`src/rtl/store_unit.sv`:
```
// store_unit: RISC-V SB/SH/SW store engine for a data BRAM.
// Full-word stores are written straight through. Byte and halfword stores do
// a read-modify-write of the containing word. Misaligned or unsupported
// requests end in a one-cycle error pulse and never touch the BRAM.
module store_unit #(
  parameter int DATA_WIDTH     = 32,
  parameter int MEM_ADDR_WIDTH = 10
) (
  input  logic                      clk,
  input  logic                      rst,
  input  logic                      req_valid,
  input  logic [2:0]                req_func3,
  input  logic [31:0]               req_addr,
  input  logic [DATA_WIDTH-1:0]     req_data,
  output logic                      req_ready,
  output logic                      stall,
  output logic [31:0]               mem_r_addr,
  output logic                      mem_r_enb,
  input  logic [DATA_WIDTH-1:0]     mem_r_dat,
  output logic [MEM_ADDR_WIDTH-1:0] mem_w_addr,
  output logic [DATA_WIDTH-1:0]     mem_w_dat,
  output logic                      mem_w_enb,
  output logic                      done,
  output logic                      misaligned
);

  localparam logic [2:0] F_SB = 3'b000;
  localparam logic [2:0] F_SH = 3'b001;
  localparam logic [2:0] F_SW = 3'b010;

  typedef enum logic [2:0] {
    IDLE  = 3'd0,
    READ  = 3'd1,
    MERGE = 3'd2,
    WRITE = 3'd3,
    ERR   = 3'd4
  } state_t;

  state_t state_q, state_d;

  // Request fields captured at the accept edge; the requester may change
  // its inputs afterwards.
  logic [31:0]           addr_q;
  logic [2:0]            func3_q;
  logic [DATA_WIDTH-1:0] data_q;
  // Word presented on the write port: raw store data for SW, merged word
  // for SB/SH.
  logic [DATA_WIDTH-1:0] word_q, word_d;

  logic accept;

  // True when the request cannot be performed: unknown width or bad alignment.
  function automatic logic req_is_bad(input logic [2:0] f3, input logic [1:0] a);
    logic bad;
    case (f3)
      F_SB:    bad = 1'b0;
      F_SH:    bad = a[0];
      F_SW:    bad = (a != 2'b00);
      default: bad = 1'b1;
    endcase
    return bad;
  endfunction

  // Overwrite the addressed little-endian byte/halfword lane of old_w.
  function automatic logic [DATA_WIDTH-1:0] merge_lanes(
    input logic [DATA_WIDTH-1:0] old_w,
    input logic [2:0]            f3,
    input logic [1:0]            a,
    input logic [DATA_WIDTH-1:0] d
  );
    logic [DATA_WIDTH-1:0] w;
    w = old_w;
    if (f3 == F_SH) begin
      w[{a[1], 4'b0000} +: 16] = d[15:0];
    end else begin
      w[{a, 3'b000} +: 8] = d[7:0];
    end
    return w;
  endfunction

  assign accept = (state_q == IDLE) && req_valid;

  // State register; reset aborts any store in flight.
  always_ff @(posedge clk or negedge rst) begin
    if (!rst) begin
      state_q <= IDLE;
    end else begin
      state_q <= state_d;
    end
  end

  // Next-state logic: decode the request in IDLE, walk the RMW sequence.
  always_comb begin
    state_d = state_q;
    case (state_q)
      IDLE: begin
        if (req_valid) begin
          if (req_is_bad(req_func3, req_addr[1:0])) begin
            state_d = ERR;
          end else if (req_func3 == F_SW) begin
            state_d = WRITE;
          end else begin
            state_d = READ;
          end
        end
      end
      READ:    state_d = MERGE;
      MERGE:   state_d = WRITE;
      WRITE:   state_d = IDLE;
      ERR:     state_d = IDLE;
      default: state_d = IDLE;
    endcase
  end

  // Write-word next value: store data on accept, merged word in MERGE.
  always_comb begin
    word_d = word_q;
    if (accept) begin
      word_d = req_data;
    end else if (state_q == MERGE) begin
      word_d = merge_lanes(mem_r_dat, func3_q, addr_q[1:0], data_q);
    end
  end

  // Datapath registers; they carry no reset because every output that
  // exposes them is gated by the state.
  always_ff @(posedge clk) begin
    if (accept) begin
      addr_q  <= req_addr;
      func3_q <= req_func3;
      data_q  <= req_data;
    end
    word_q <= word_d;
  end

  // Outputs decoded from the current state only, plus the combinational stall.
  always_comb begin
    req_ready  = (state_q == IDLE);
    stall      = (state_q != IDLE) || req_valid;
    mem_r_enb  = 1'b0;
    mem_r_addr = '0;
    mem_w_enb  = 1'b0;
    mem_w_addr = '0;
    mem_w_dat  = '0;
    done       = 1'b0;
    misaligned = 1'b0;
    case (state_q)
      READ: begin
        mem_r_enb  = 1'b1;
        mem_r_addr = {addr_q[31:2], 2'b00};
      end
      WRITE: begin
        mem_w_enb  = 1'b1;
        mem_w_addr = {addr_q[MEM_ADDR_WIDTH-1:2], 2'b00};
        mem_w_dat  = word_q;
        done       = 1'b1;
      end
      ERR: begin
        misaligned = 1'b1;
      end
      default: begin
      end
    endcase
  end

endmodule

```
`config.mk`:
```
export PLATFORM = asap7
export DESIGN_NAME = store_unit
export DESIGN_NICKNAME = d
export VERILOG_FILES = /design/src/rtl/store_unit.sv
export SDC_FILE = /design/constraint.sdc
export NUM_CORES = 1
export LEC_CHECK = 0
export ABC_AREA = 1
export BUFFER_PORTS_ARGS = -buffer_cell BUFx2_ASAP7_75t_R
export CAP_MARGIN = 20
export CORE_MARGIN = 1
export CORE_UTILIZATION = 45
export CORNER = WC
export DETAILED_ROUTE_END_ITERATION = 6
export GPL_TIMING_DRIVEN = 0
export HOLD_SLACK_MARGIN = 5.0
export PLACE_DENSITY = 0.75
export SYNTH_ARGS = -nofsm -noshare
export SYNTH_HDL_FRONTEND = slang
export SYNTH_SLANG_ARGS = --single-unit
```
`constraint.sdc`:
```
# times in ps, capacitances in fF
create_clock -name clk -period 460 [get_ports clk]
set_clock_uncertainty 20 [all_clocks]
set_input_delay 138 -clock clk [delete_from_list [all_inputs] [get_ports clk]]
set_output_delay 138 -clock clk [all_outputs]
set_load 2 [all_outputs]
```
### Word-level counts from Yosys, hierarchy flattened

Index checks and enable logic that the tools add are counted.

* latch bits: 0
* memory bits (writable): 0
* bits in registers: 86
* ROM bits: 0
* memories kept: 0
* output and inout port bits: 80
* input port bits: 102

* divide/modulo/power cells: 0
* bitwise logic cells: 0
* equal/unequal tests: 8
* shift-type cells: 4
* reductions and logical operators: 7
* order comparisons: 0
* $add $sub $neg: 2
* muxes and demuxes: 18
* multipliers: 0

Operators with widths (number)
* 32-bit two-way mux: 5
* 32-bit bitwise mux: 2
* 16-bit by 7-bit variable shift with 32-bit output (first input constant): 1
* 8-bit by 7-bit variable shift with 32-bit output (first input constant): 1
* 16-bit by 7-bit indexed part select with 32-bit output: 1
* 8-bit by 7-bit indexed part select with 32-bit output: 1
* 5-bit negator with 7-bit output: 2
* 10-bit two-way mux: 1
* 3-bit by 1-bit == test with 1-bit output (second input constant): 3
* 3-bit by 2-bit == test with 1-bit output (second input constant): 3
* 3-bit one-hot mux with 3 select lines: 1
* 3-bit logical NOT: 2
* 3-bit two-way mux: 2
* 1-bit two-way mux: 5
* 2-bit nonzero test: 2
* 3-bit == test (second input constant): 1
* 1-bit one-hot mux with 3 select lines: 1
* 3-bit nonzero test: 1
* 2-bit two-way mux: 1
* 2-bit != test (second input constant): 1
* 1-bit logical AND: 1
* 1-bit logical OR: 1

### Depth between registers and ports, before layout

Gate-level depths: netlist of run 1.

* depth in word-level cells: 7
* mapped depth: 9
* mapped depth without buffers: 7

### Worst setup path after synthesis of run 1

No wires, ideal clock.

* path type: reg2out
* start point: reg state_q[1]
* end point: out mem_r_addr[11]
* cell stages (with the launch flop): 6
* data arrival time: 365.1 ps
* setup slack: -63.1 ps
* buffers on the path: 1
* required time: 302.0 ps
* path through: DFFASRHQNx1 -> NAND2x1 -> NOR2x1 -> INVx1 -> BUFx2 -> NOR2x1

* cells in the longest elaborated chain, start to end: 2

Ends and longest elaborated chain
* start, declared: line 39 `state_t state_q, state_d;`
* start signal, assigned: line 88 `state_q <= state_d;`
* 3-bit by 1-bit == test with 1-bit output: line 147 `case (state_q)`
* 32-bit two-way mux: line 147
* end, declared: line 17 `output logic [31:0] mem_r_addr,`

Every way passes these cells.

### Worst setup path after layout of run 1

* start point: reg state_q[2]
* end point: out mem_r_addr[4]

The elaborated chain is that of the path after synthesis.

==> results of run 1 <==
## layout make-up
type / instances / area [sq um] / area share (%)
tie cells: 7 / 0.306 / 0.267
well taps: 98 / 2.86 / 2.49
inverters: 82 / 3.73 / 3.26
repair buffers: 222 / 21.7 / 18.9
plain buffers: 54 / 6.24 / 5.44
multi-input cells: 514 / 52.2 / 45.5
clock buffers: 9 / 0.919 / 0.801
clock inverters: 7 / 1.43 / 1.25
flip-flops and latches: 86 / 25.3 / 22.1
## cell usage after synthesis
master | n | area (sq um)
AND2x2 | 61 | 5.34
AND3x1 | 27 | 2.36
AO21x1 | 64 | 5.60
AOI21x1 | 58 | 6.77
BUFx2 | 46 | 3.35
BUFx3 | 5 | 0.437
BUFx4 | 2 | 0.204
BUFx6f | 2 | 0.292
DFFASRHQNx1 | 3 | 1.14
DFFHQNx1 | 83 | 24.2
INVx1 | 80 | 3.50
INVx2 | 2 | 0.117
NAND2x1 | 52 | 4.55
NAND2x2 | 1 | 0.146
NAND3x1 | 1 | 0.160
NOR2x1 | 141 | 12.3
NOR3x1 | 1 | 0.160
OA21x2 | 32 | 3.27
OAI21x1 | 66 | 7.70
OR3x1 | 9 | 0.787
TIEHIx1 | 1 | 0.0437
TIELOx1 | 1 | 0.0437
## cell families after synthesis
kind of cell | after synthesis | synth area share [%]
other | 2 | 0.106
DFF | 86 | 30.7
AOI/OAI and AO/OA | 220 | 28.3
buffers and inverters | 137 | 9.58
and+or+nand+nor | 293 | 31.3
## per-stage QoR
stage | area, sq um | setup TNS (ps) | hold slack (ps)
3_5_place_dp | 98.7 | -6348 | 76.6
5_1_grt | 115 | -9035 | 17.0
6_report | 115 | -7794 | 23.2
3_3_place_gp | 98.7 | -6377 | 75.9
4_1_cts | 106 | -7007 | 21.1
2_1_floorplan | 82.9 | 0 | 74.2
## what timing repair did
action,in CTS,in global routing
hold buffers,1,0
pin swaps,6,16
setup endpoints to repair,104,128
setup buffers,20,15
gates resized for setup,85,185
hold endpoints to repair,3,0
cloned,8,5
## sequential cells by signal (all words and copies together), names as in the netlist
signal,cells
word_q,32
func3_q,3
data_q,16
addr_q,32
state_q,3
## power groups by stage
stage | Clock, mW | Sequential [mW] | Combinational [mW]
floorplan | 0 | 0.401 | 0.635
global placement | 0 | 0.409 | 0.740
detailed placement | 0 | 0.410 | 0.743
CTS | 0.110 | 0.400 | 0.803
global route | 0.115 | 0.405 | 0.952
finish | 0.110 | 0.401 | 0.913
## worst reg2reg max path: cells and delay by family, from the launching register on
family	cells	stage delay, ps
buffers and inverters	8	215
AND/OR/NAND/NOR	3	118
flip-flops	1	99
AO/OA/AOI/OAI	1	22
## final timing paths
path / to / startpoint / slack (ps) / depth (start not counted)
worst max-delay path: mem_r_addr[4] / state_q[2] / -99 / 6
worst min-delay path: state_q[1] / rst / 23 / 2
worst max register to register: word_q[9] / state_q[2] / -36 / 12
worst min register to register: word_q[12] / word_q[12] / 77 / 3
max in group asynchronous: state_q[0] / rst / 377 / 2
min in group clk: addr_q[8] / req_addr[8] / 42 / 2
## metal layers
layer	global-route usage (%)	vias to the layer above	part of all wire, %
M2	24.2	3638	36
M4	4.15	121	12
M7	0	-	0
M1	-	2806	-
M6	0	0	0.089
M5	4.23	6	5.1
M3	19.6	467	47
==> metrics, run 1 <==
GR Overflow Total 0; Port Buf Inserts between 150 and 200; synthesized flop and latch total 86; Clock Path Buffers 2; Ys Warns 1; switching share of power between 40% and 50%; final setup fails around 110; Finished Core Util between 60% and 70%; RSZ-0062 raised after global routing yes; # fillers between 900 and 1000; wire length on M4 around 260 microns; crit path buf inv count 3; Rows between 40 and 50; worst-path maximum fanout 9; P_int 793 uW; Area growth, synth to finish 39.0%; crit path capture type output port; CTS clk-pin slew, worst paths 48 ps; M2 wire length approximately 820 microns; max_slew headroom between 50% and 60%; TritonCTS sink count 86; Syn Area/Cell ~0.11 sq um; worst-skew pair later-pin latency 98 ps; die area roughly 240 sq um; slowest CP cell DFFASRHQNx1; data arrival time of the worst path roughly 400 ps; total core area between 150 and 200 sq um; commonest non-fill, non-tap cell in the layout BUFx2; hold crit path type in2async; violated checks setup timing; Seq/Total Area, Yosys 30.7%; ANT cells 0; Worst Setup Path Type reg2out; Min Clock Period, post-route 559 ps; Post-Route WL between 2000 and 2500 microns; # IOs ~180; largest net degree at the start of global routing 18; Critical Path Max Stage Delay ~110 ps; nets@finish roughly 1100; vias in the first global route roughly 6400; CP Launch Type flip-flop; drt drc 0; htree depth 3; cell mode on critical path BUFx3; dpl hpwl 1620 microns; Placed Cells just over 1000; root buffer cell BUFx4; final period utilization 122%; Pwr Total between 1 and 1.5 mW; Unique masters post-synth 22; Logic pwr share between 60% and 70%; P per Cell Area 12400 nW/um^2; cell chain of the critical path BUFx3 > NAND2x2 > NOR2x2 > BUFx3 > AND2x2 > BUFx2; CP delay by family, top buffers and inverters; Clock power frac just under 8%; gp weighted congestion 0.586; 1st-iter DRT viols 82; Initial Utilization between 40% and 50%; DR vias about 7000; cts bufs inserted 9; share of layout cells above drive strength 1 between 40% and 50%; Cells after Synth 738; status complete, but fails checks; GR Util All Layers a little over a tenth; Least-Margin Pin Slew 147 ps; Layout Cells excl Fill around 1100; first-pass GRT wire length around 3200 microns; ANT nets after route 0; Sw Pwr about 630 uW; Reg power frac between 20% and 30%; f_max approximately 1800 MHz; TritonCTS clock tree done; via/cell ratio ~6.5; critical path required time roughly 300 ps; 1st-pass router iterations 3; average wire per cell in the routed design ~2.1 microns; most frequent cells in the layout 149 x BUFx2, 132 x NOR2x1, 83 x DFFHQNx1; Mapped Area 82.5 sq um; Place WS -89.0 ps; Die Y around 16 microns; max-cap violations 0; setup ws final -99.5 ps; Die W 15.5 microns; Slew Limit Fails 0; M3 WL 1050 microns; Pleak roughly 1700 nW; Max rail drop VDD roughly 3.7 mV; Final Hold Fails 0
(Power assumes the default switching activity.)
==> inputs of run 2 (changes only) <==
CELL_PAD_IN_SITES_DETAIL_PLACEMENT = 1   (was default)
CELL_PAD_IN_SITES_GLOBAL_PLACEMENT = 2   (was default)
CORE_UTILIZATION = 29   (was 45)
PLACE_DENSITY = 0.79   (was 0.75)
==> metrics, run 2 (same netlist as run 1, synthesis figures left out) <==
worst-skew pair later-pin latency 103 ps (+4 ps); final setup fails 137 (+27%); average wire per cell in the routed design 2.29 microns (+9.7%); # fillers 1831 (+97%); max-cap violations 0 (unchanged); Place WS -102 ps (-13.0 ps); Clock Path Buffers 2 (unchanged); Placed Cells 1044 (+2.6%); Slew Limit Fails 0 (unchanged); TritonCTS clock tree done; Worst Setup Path Type reg2out; Final Hold Fails 0 (unchanged); setup ws final -117 ps (-17.0 ps); f_max 1730 MHz (-3.0%); data arrival time of the worst path 419 ps (+17 ps); Largest regs addr_q: 32 flops, word_q: 32 flops, data_q: 16 flops; total core area 281 sq um (+57%); Rows 62 (+27%); Reg2Reg Setup Slack -71 ps (-35 ps); P per Cell Area 12500 nW/um^2 (+0.84%); largest net degree at the start of global routing 19 (+1); GR Util All Layers 8.39% (-2.2 points); nets@finish 1064 (-1.3%); CP Launch Type flip-flop; first-pass GRT wire length 3700 microns (+14%); Least-Margin Pin Slew 149 ps (+2.45 ps); GR Overflow Total 0 (unchanged); cts bufs inserted 9 (unchanged); setup_tns -10401 ps (-2607 ps); htree depth 3 (unchanged); die area 356 sq um (+47%); # IOs 182 (unchanged); dpl hpwl 1940 microns (+20%); status complete, but fails checks; ANT cells 0 (unchanged); share of layout cells above drive strength 1 41.2% (-0.43 points); final period utilization 125% (+3.7 points); Die Y 18.9 microns (+21%); gp weighted congestion 0.558 (-4.8%); max_slew headroom 53.4% (-0.77 points); crit path capture type output port; WHS 18.9 ps (-4.32 ps); Area growth, synth to finish 34.4%; vias in the first global route 6758 (+4.8%); Finished Core Util 39.4% (-25 points); register area 25.3 sq um (unchanged); critical path required time 302 ps (about the same); Cell Area, Placed 99.5 sq um (+0.77%); fin area 111 sq um (-3.3%); CTS clk-pin slew, worst paths 51 ps (+2 ps); Pleak 1520 nW (-11%); r2r endpoint word_q[24]; Min Clock Period, post-route 577 ps (+17.0 ps); Layout Cells excl Fill 1091 (+1.1%); violated checks setup timing; ANT nets after route 0 (unchanged); Initial Utilization 29.3% (-17 points); commonest non-fill, non-tap cell in the layout BUFx2; Die W 18.9 microns (+21%); TritonCTS sink count 86 (unchanged); worst-path maximum fanout 10 (+1); via/cell ratio 6.26 (-4.0%); root buffer cell BUFx4; Pwr Total 1.39 mW (-2.5%); drt drc 0 (unchanged); 1st-iter DRT viols 70 (-15%); Post-Route WL 2500 microns (+11%); RSZ-0062 raised after global routing yes; hold crit path type in2async; 1st-pass router iterations 3 (unchanged); Port Buf Inserts 177 (unchanged); Max rail drop VDD 2.88 mV (-21%); DR vias 6835 (-2.9%); most frequent cells in the layout 165 x BUFx2, 126 x NOR2x1, 83 x DFFHQNx1; FF-to-FF Start state_q[1]; R2R depth 11 (-1); footprint of the multi-input gates 50.9 sq um (-2.5%)
==> run 2: cell count changes in the layout (fill, tap and decap cells not counted), moves of 3 or more <==
cell	previous run	this run
BUFx12f	9	6
BUFx3	41	45
BUFx6f	73	41
AND2x4	31	10
AND2x2	30	51
NOR2x1	132	126
NOR2x2	9	15
BUFx2	149	165
==> run 2: timing repair <==
item,4_1_cts,5_1_grt
hold buffers,1,0
setup buffers,17,13
resized for setup,124,62
pin swaps,4,1
endpoints found under the setup margin,105,133
endpoints found under the hold margin,3,0
cloned,2,1
==> run 2: worst max path at each step <==
stage	startpoint	to	slack, ps
2_1_floorplan	state_q[1]	mem_r_addr[11]	0.7
3_3_place_gp	req_valid	word_q[12]	-99
3_5_place_dp	req_valid	word_q[14]	-102
4_1_cts	state_q[2]	mem_w_dat[17]	-116
5_1_grt	state_q[2]	mem_w_dat[2]	-129
6_report	state_q[2]	mem_w_dat[2]	-117
==> run 2: worst max-delay path: stages, from the launching register on <==
cell and delay [ps]:
DFFASRHQNx1 116, BUFx3 42, AND3x4 52, BUFx6f 37, AND2x2 33, BUFx2 34
==> run 2: power by group <==
part	switching, mW	internal, mW	leakage, nW
clock network	0.0782	0.0384	30.1
registers	0.0637	0.342	261
logic	0.483	0.381	1230
total	0.625	0.761	1520
==> run 2: area by class of cell <==
class	instances	area share, %
Buffer	54	5.01
Clock buffer	9	0.829
Sequential cell	86	22.9
Multi-Input combinational cell	513	45.9
Timing Repair Buffer	209	16.8
Tie cell	7	0.276
Clock inverter	7	1.70
Inverter	82	3.35
Tap cell	124	3.26
==> run 2: routing by layer <==
| metal | global-route usage, % | routed length [microns] |
|---|---|---|
| M7 | 0 | 0 |
| M6 | 0 | 0 |
| M5 | 2.94 | 120 |
| M4 | 3.80 | 225 |
| M3 | 15.3 | 1090 |
| M2 | 19.3 | 1060 |
==> inputs of run 3 (changes only) <==
PLACE_DENSITY = default   (was 0.79)
PLACE_DENSITY_LB_ADDON = 0.2   (was default)
==> metrics, run 3 (same netlist as run 1, synthesis figures left out) <==
Place WS -106 ps (-3.58 ps); vias in the first global route 6832 (+1.1%); drt drc 0 (unchanged); DR vias 6848 (+0.19%); cts bufs inserted 9 (unchanged); hold crit path type in2async; crit path capture type output port; total core area 281 sq um (unchanged); TritonCTS clock tree done; via/cell ratio 6.25 (-0.18%); commonest non-fill, non-tap cell in the layout BUFx2; CP Launch Type flip-flop; setup_tns -7307 ps (+3093 ps); Pwr Total 1.39 mW (about the same); Min Clock Period, post-route 563 ps (-13.1 ps); GR Overflow Total 0 (unchanged); Pleak 1710 nW (+13%); crit path buf inv count 3 (unchanged); Slew Limit Fails 0 (unchanged); GR Util All Layers 8.72% (+0.33 points); max_slew headroom 60.3% (+6.9 points); root buffer cell BUFx4; Least-Margin Pin Slew 127 ps (-22.1 ps); Largest regs addr_q: 32 flops, word_q: 32 flops, data_q: 16 flops; worst-path maximum fanout 6 (-4); P per Cell Area 12100 nW/um^2 (-3.0%); Area growth, synth to finish 38.6%; status complete, but fails checks; Max rail drop VDD 2.60 mV (-9.7%); largest net degree at the start of global routing 19 (unchanged); RSZ-0062 raised after global routing yes; final setup fails 92 (-33%); htree depth 3 (unchanged); Finished Core Util 40.7% (+1.2 points); cell chain of the critical path BUFx3 > AND3x4 > BUFx6f > AND2x2 > BUFx6f; Initial Utilization 29.3% (unchanged); ANT nets after route 0 (unchanged); # fillers 1871 (+2.2%); most frequent cells in the layout 155 x BUFx2, 128 x NOR2x1, 83 x DFFHQNx1; nets@finish 1068 (+0.38%); violated checks setup timing; TritonCTS sink count 86 (unchanged); data arrival time of the worst path 405 ps (-13 ps); Worst Setup Path Type reg2out; first-pass GRT wire length 3820 microns (+3.3%); Die Y 18.9 microns (unchanged); die area 356 sq um (unchanged); fin area 114 sq um (+3.2%); ANT cells 0 (unchanged); Clock Path Buffers 2 (unchanged); 1st-pass router iterations 3 (unchanged); 1st-iter DRT viols 95 (+36%); Port Buf Inserts 177 (unchanged); critical path required time 302 ps (about the same); Post-Route WL 2590 microns (+3.7%); gp weighted congestion 0.546 (-2.3%); final period utilization 122% (-2.9 points); Critical Path Max Stage Delay 103 ps (-13 ps); cell mode on critical path BUFx6f; share of layout cells above drive strength 1 41.2% (about the same); max-cap violations 0 (unchanged); Cell Area, Placed 99.5 sq um (unchanged); CTS clk-pin slew, worst paths 48 ps (-2 ps); slowest CP cell DFFASRHQNx1; Final Hold Fails 0 (unchanged); setup ws final -103 ps (+13.1 ps); Rows 62 (unchanged); dpl hpwl 1960 microns (+0.66%); f_max 1780 MHz (+2.3%); # IOs 182 (unchanged); Die W 18.9 microns (unchanged); average wire per cell in the routed design 2.36 microns (+3.3%); CP delay by family, top buffers and inverters; worst-skew pair later-pin latency 101 ps (-2 ps)
-- run 3: changes by cell type in the layout (fill, tap and decap cells not counted), sizes merged --
cell	delta
BUF	+3
AND3	+1
CKINVDC	-1
INV	+1
-- run 3: metal layers --
metal  routed length [microns]  up-vias  global-route usage (%)
M1                           -     2786                       -
M2                        1140     3636                    20.4
M3                        1140      307                    16.0
M4                         169      119                    2.87
M5                         144        0                    3.64
M6                           0        0                       0
M7                           0        -                       0
-- run 3: layout make-up --
| cell class | instances | area (sq um) | area share, % |
|---|---|---|---|
| Buffer | 53 | 5.72 | 5.00 |
| Multi-Input combinational cell | 514 | 52.4 | 45.8 |
| Clock buffer | 9 | 0.919 | 0.803 |
| Inverter | 82 | 3.72 | 3.25 |
| Timing Repair Buffer | 213 | 20.7 | 18.1 |
| Clock inverter | 7 | 1.60 | 1.40 |
| Tap cell | 124 | 3.62 | 3.16 |
| Tie cell | 7 | 0.306 | 0.268 |
| Sequential cell | 86 | 25.3 | 22.2 |
-- run 3: power breakdown --
group,switching (mW),internal [mW]
registers,0.0629,0.342
clock network,0.0772,0.0385
logic,0.489,0.377
-- run 3: worst paths after layout --
path,start,end,slack [ps],depth (start not counted)
setup / recovery,state_q[2],mem_w_dat[27],-103,5
hold / removal,rst,state_q[2],23,2
setup reg to reg,state_q[0],word_q[28],-11,10
hold reg to reg,word_q[30],word_q[30],79,3
max in group asynchronous,rst,state_q[1],377,2
min in group clk,req_addr[18],addr_q[18],41,2
-- run 3: what timing repair did --
| action | CTS | global route |
|---|---|---|
| pin swaps | 6 | 7 |
| hold endpoints to repair | 3 | 0 |
| setup buffers | 20 | 7 |
| gates cloned | 6 | 3 |
| setup endpoints to repair | 106 | 125 |
| hold buffers | 1 | 0 |
| resized for setup | 206 | 44 |
-- run 3: worst reg2reg max path: stages, from the launching register on --
cell and delay [ps]:
DFFASRHQNx1 104, INVx2 28, BUFx6f 33, BUFx3 32, OR3x2 61, NAND2x2 41
INVx3 26, BUFx6f 33, BUFx4 49, NAND2x1 25, OAI21x1 18
-- run 3: stage by stage --
step           hold slack (ps)  cells
3_5_place_dp              77.7   1044
6_report                  23.3   1095
4_1_cts                   18.4   1087
5_1_grt                   16.1   1095
3_3_place_gp              76.0   1044
2_1_floorplan             74.2    743
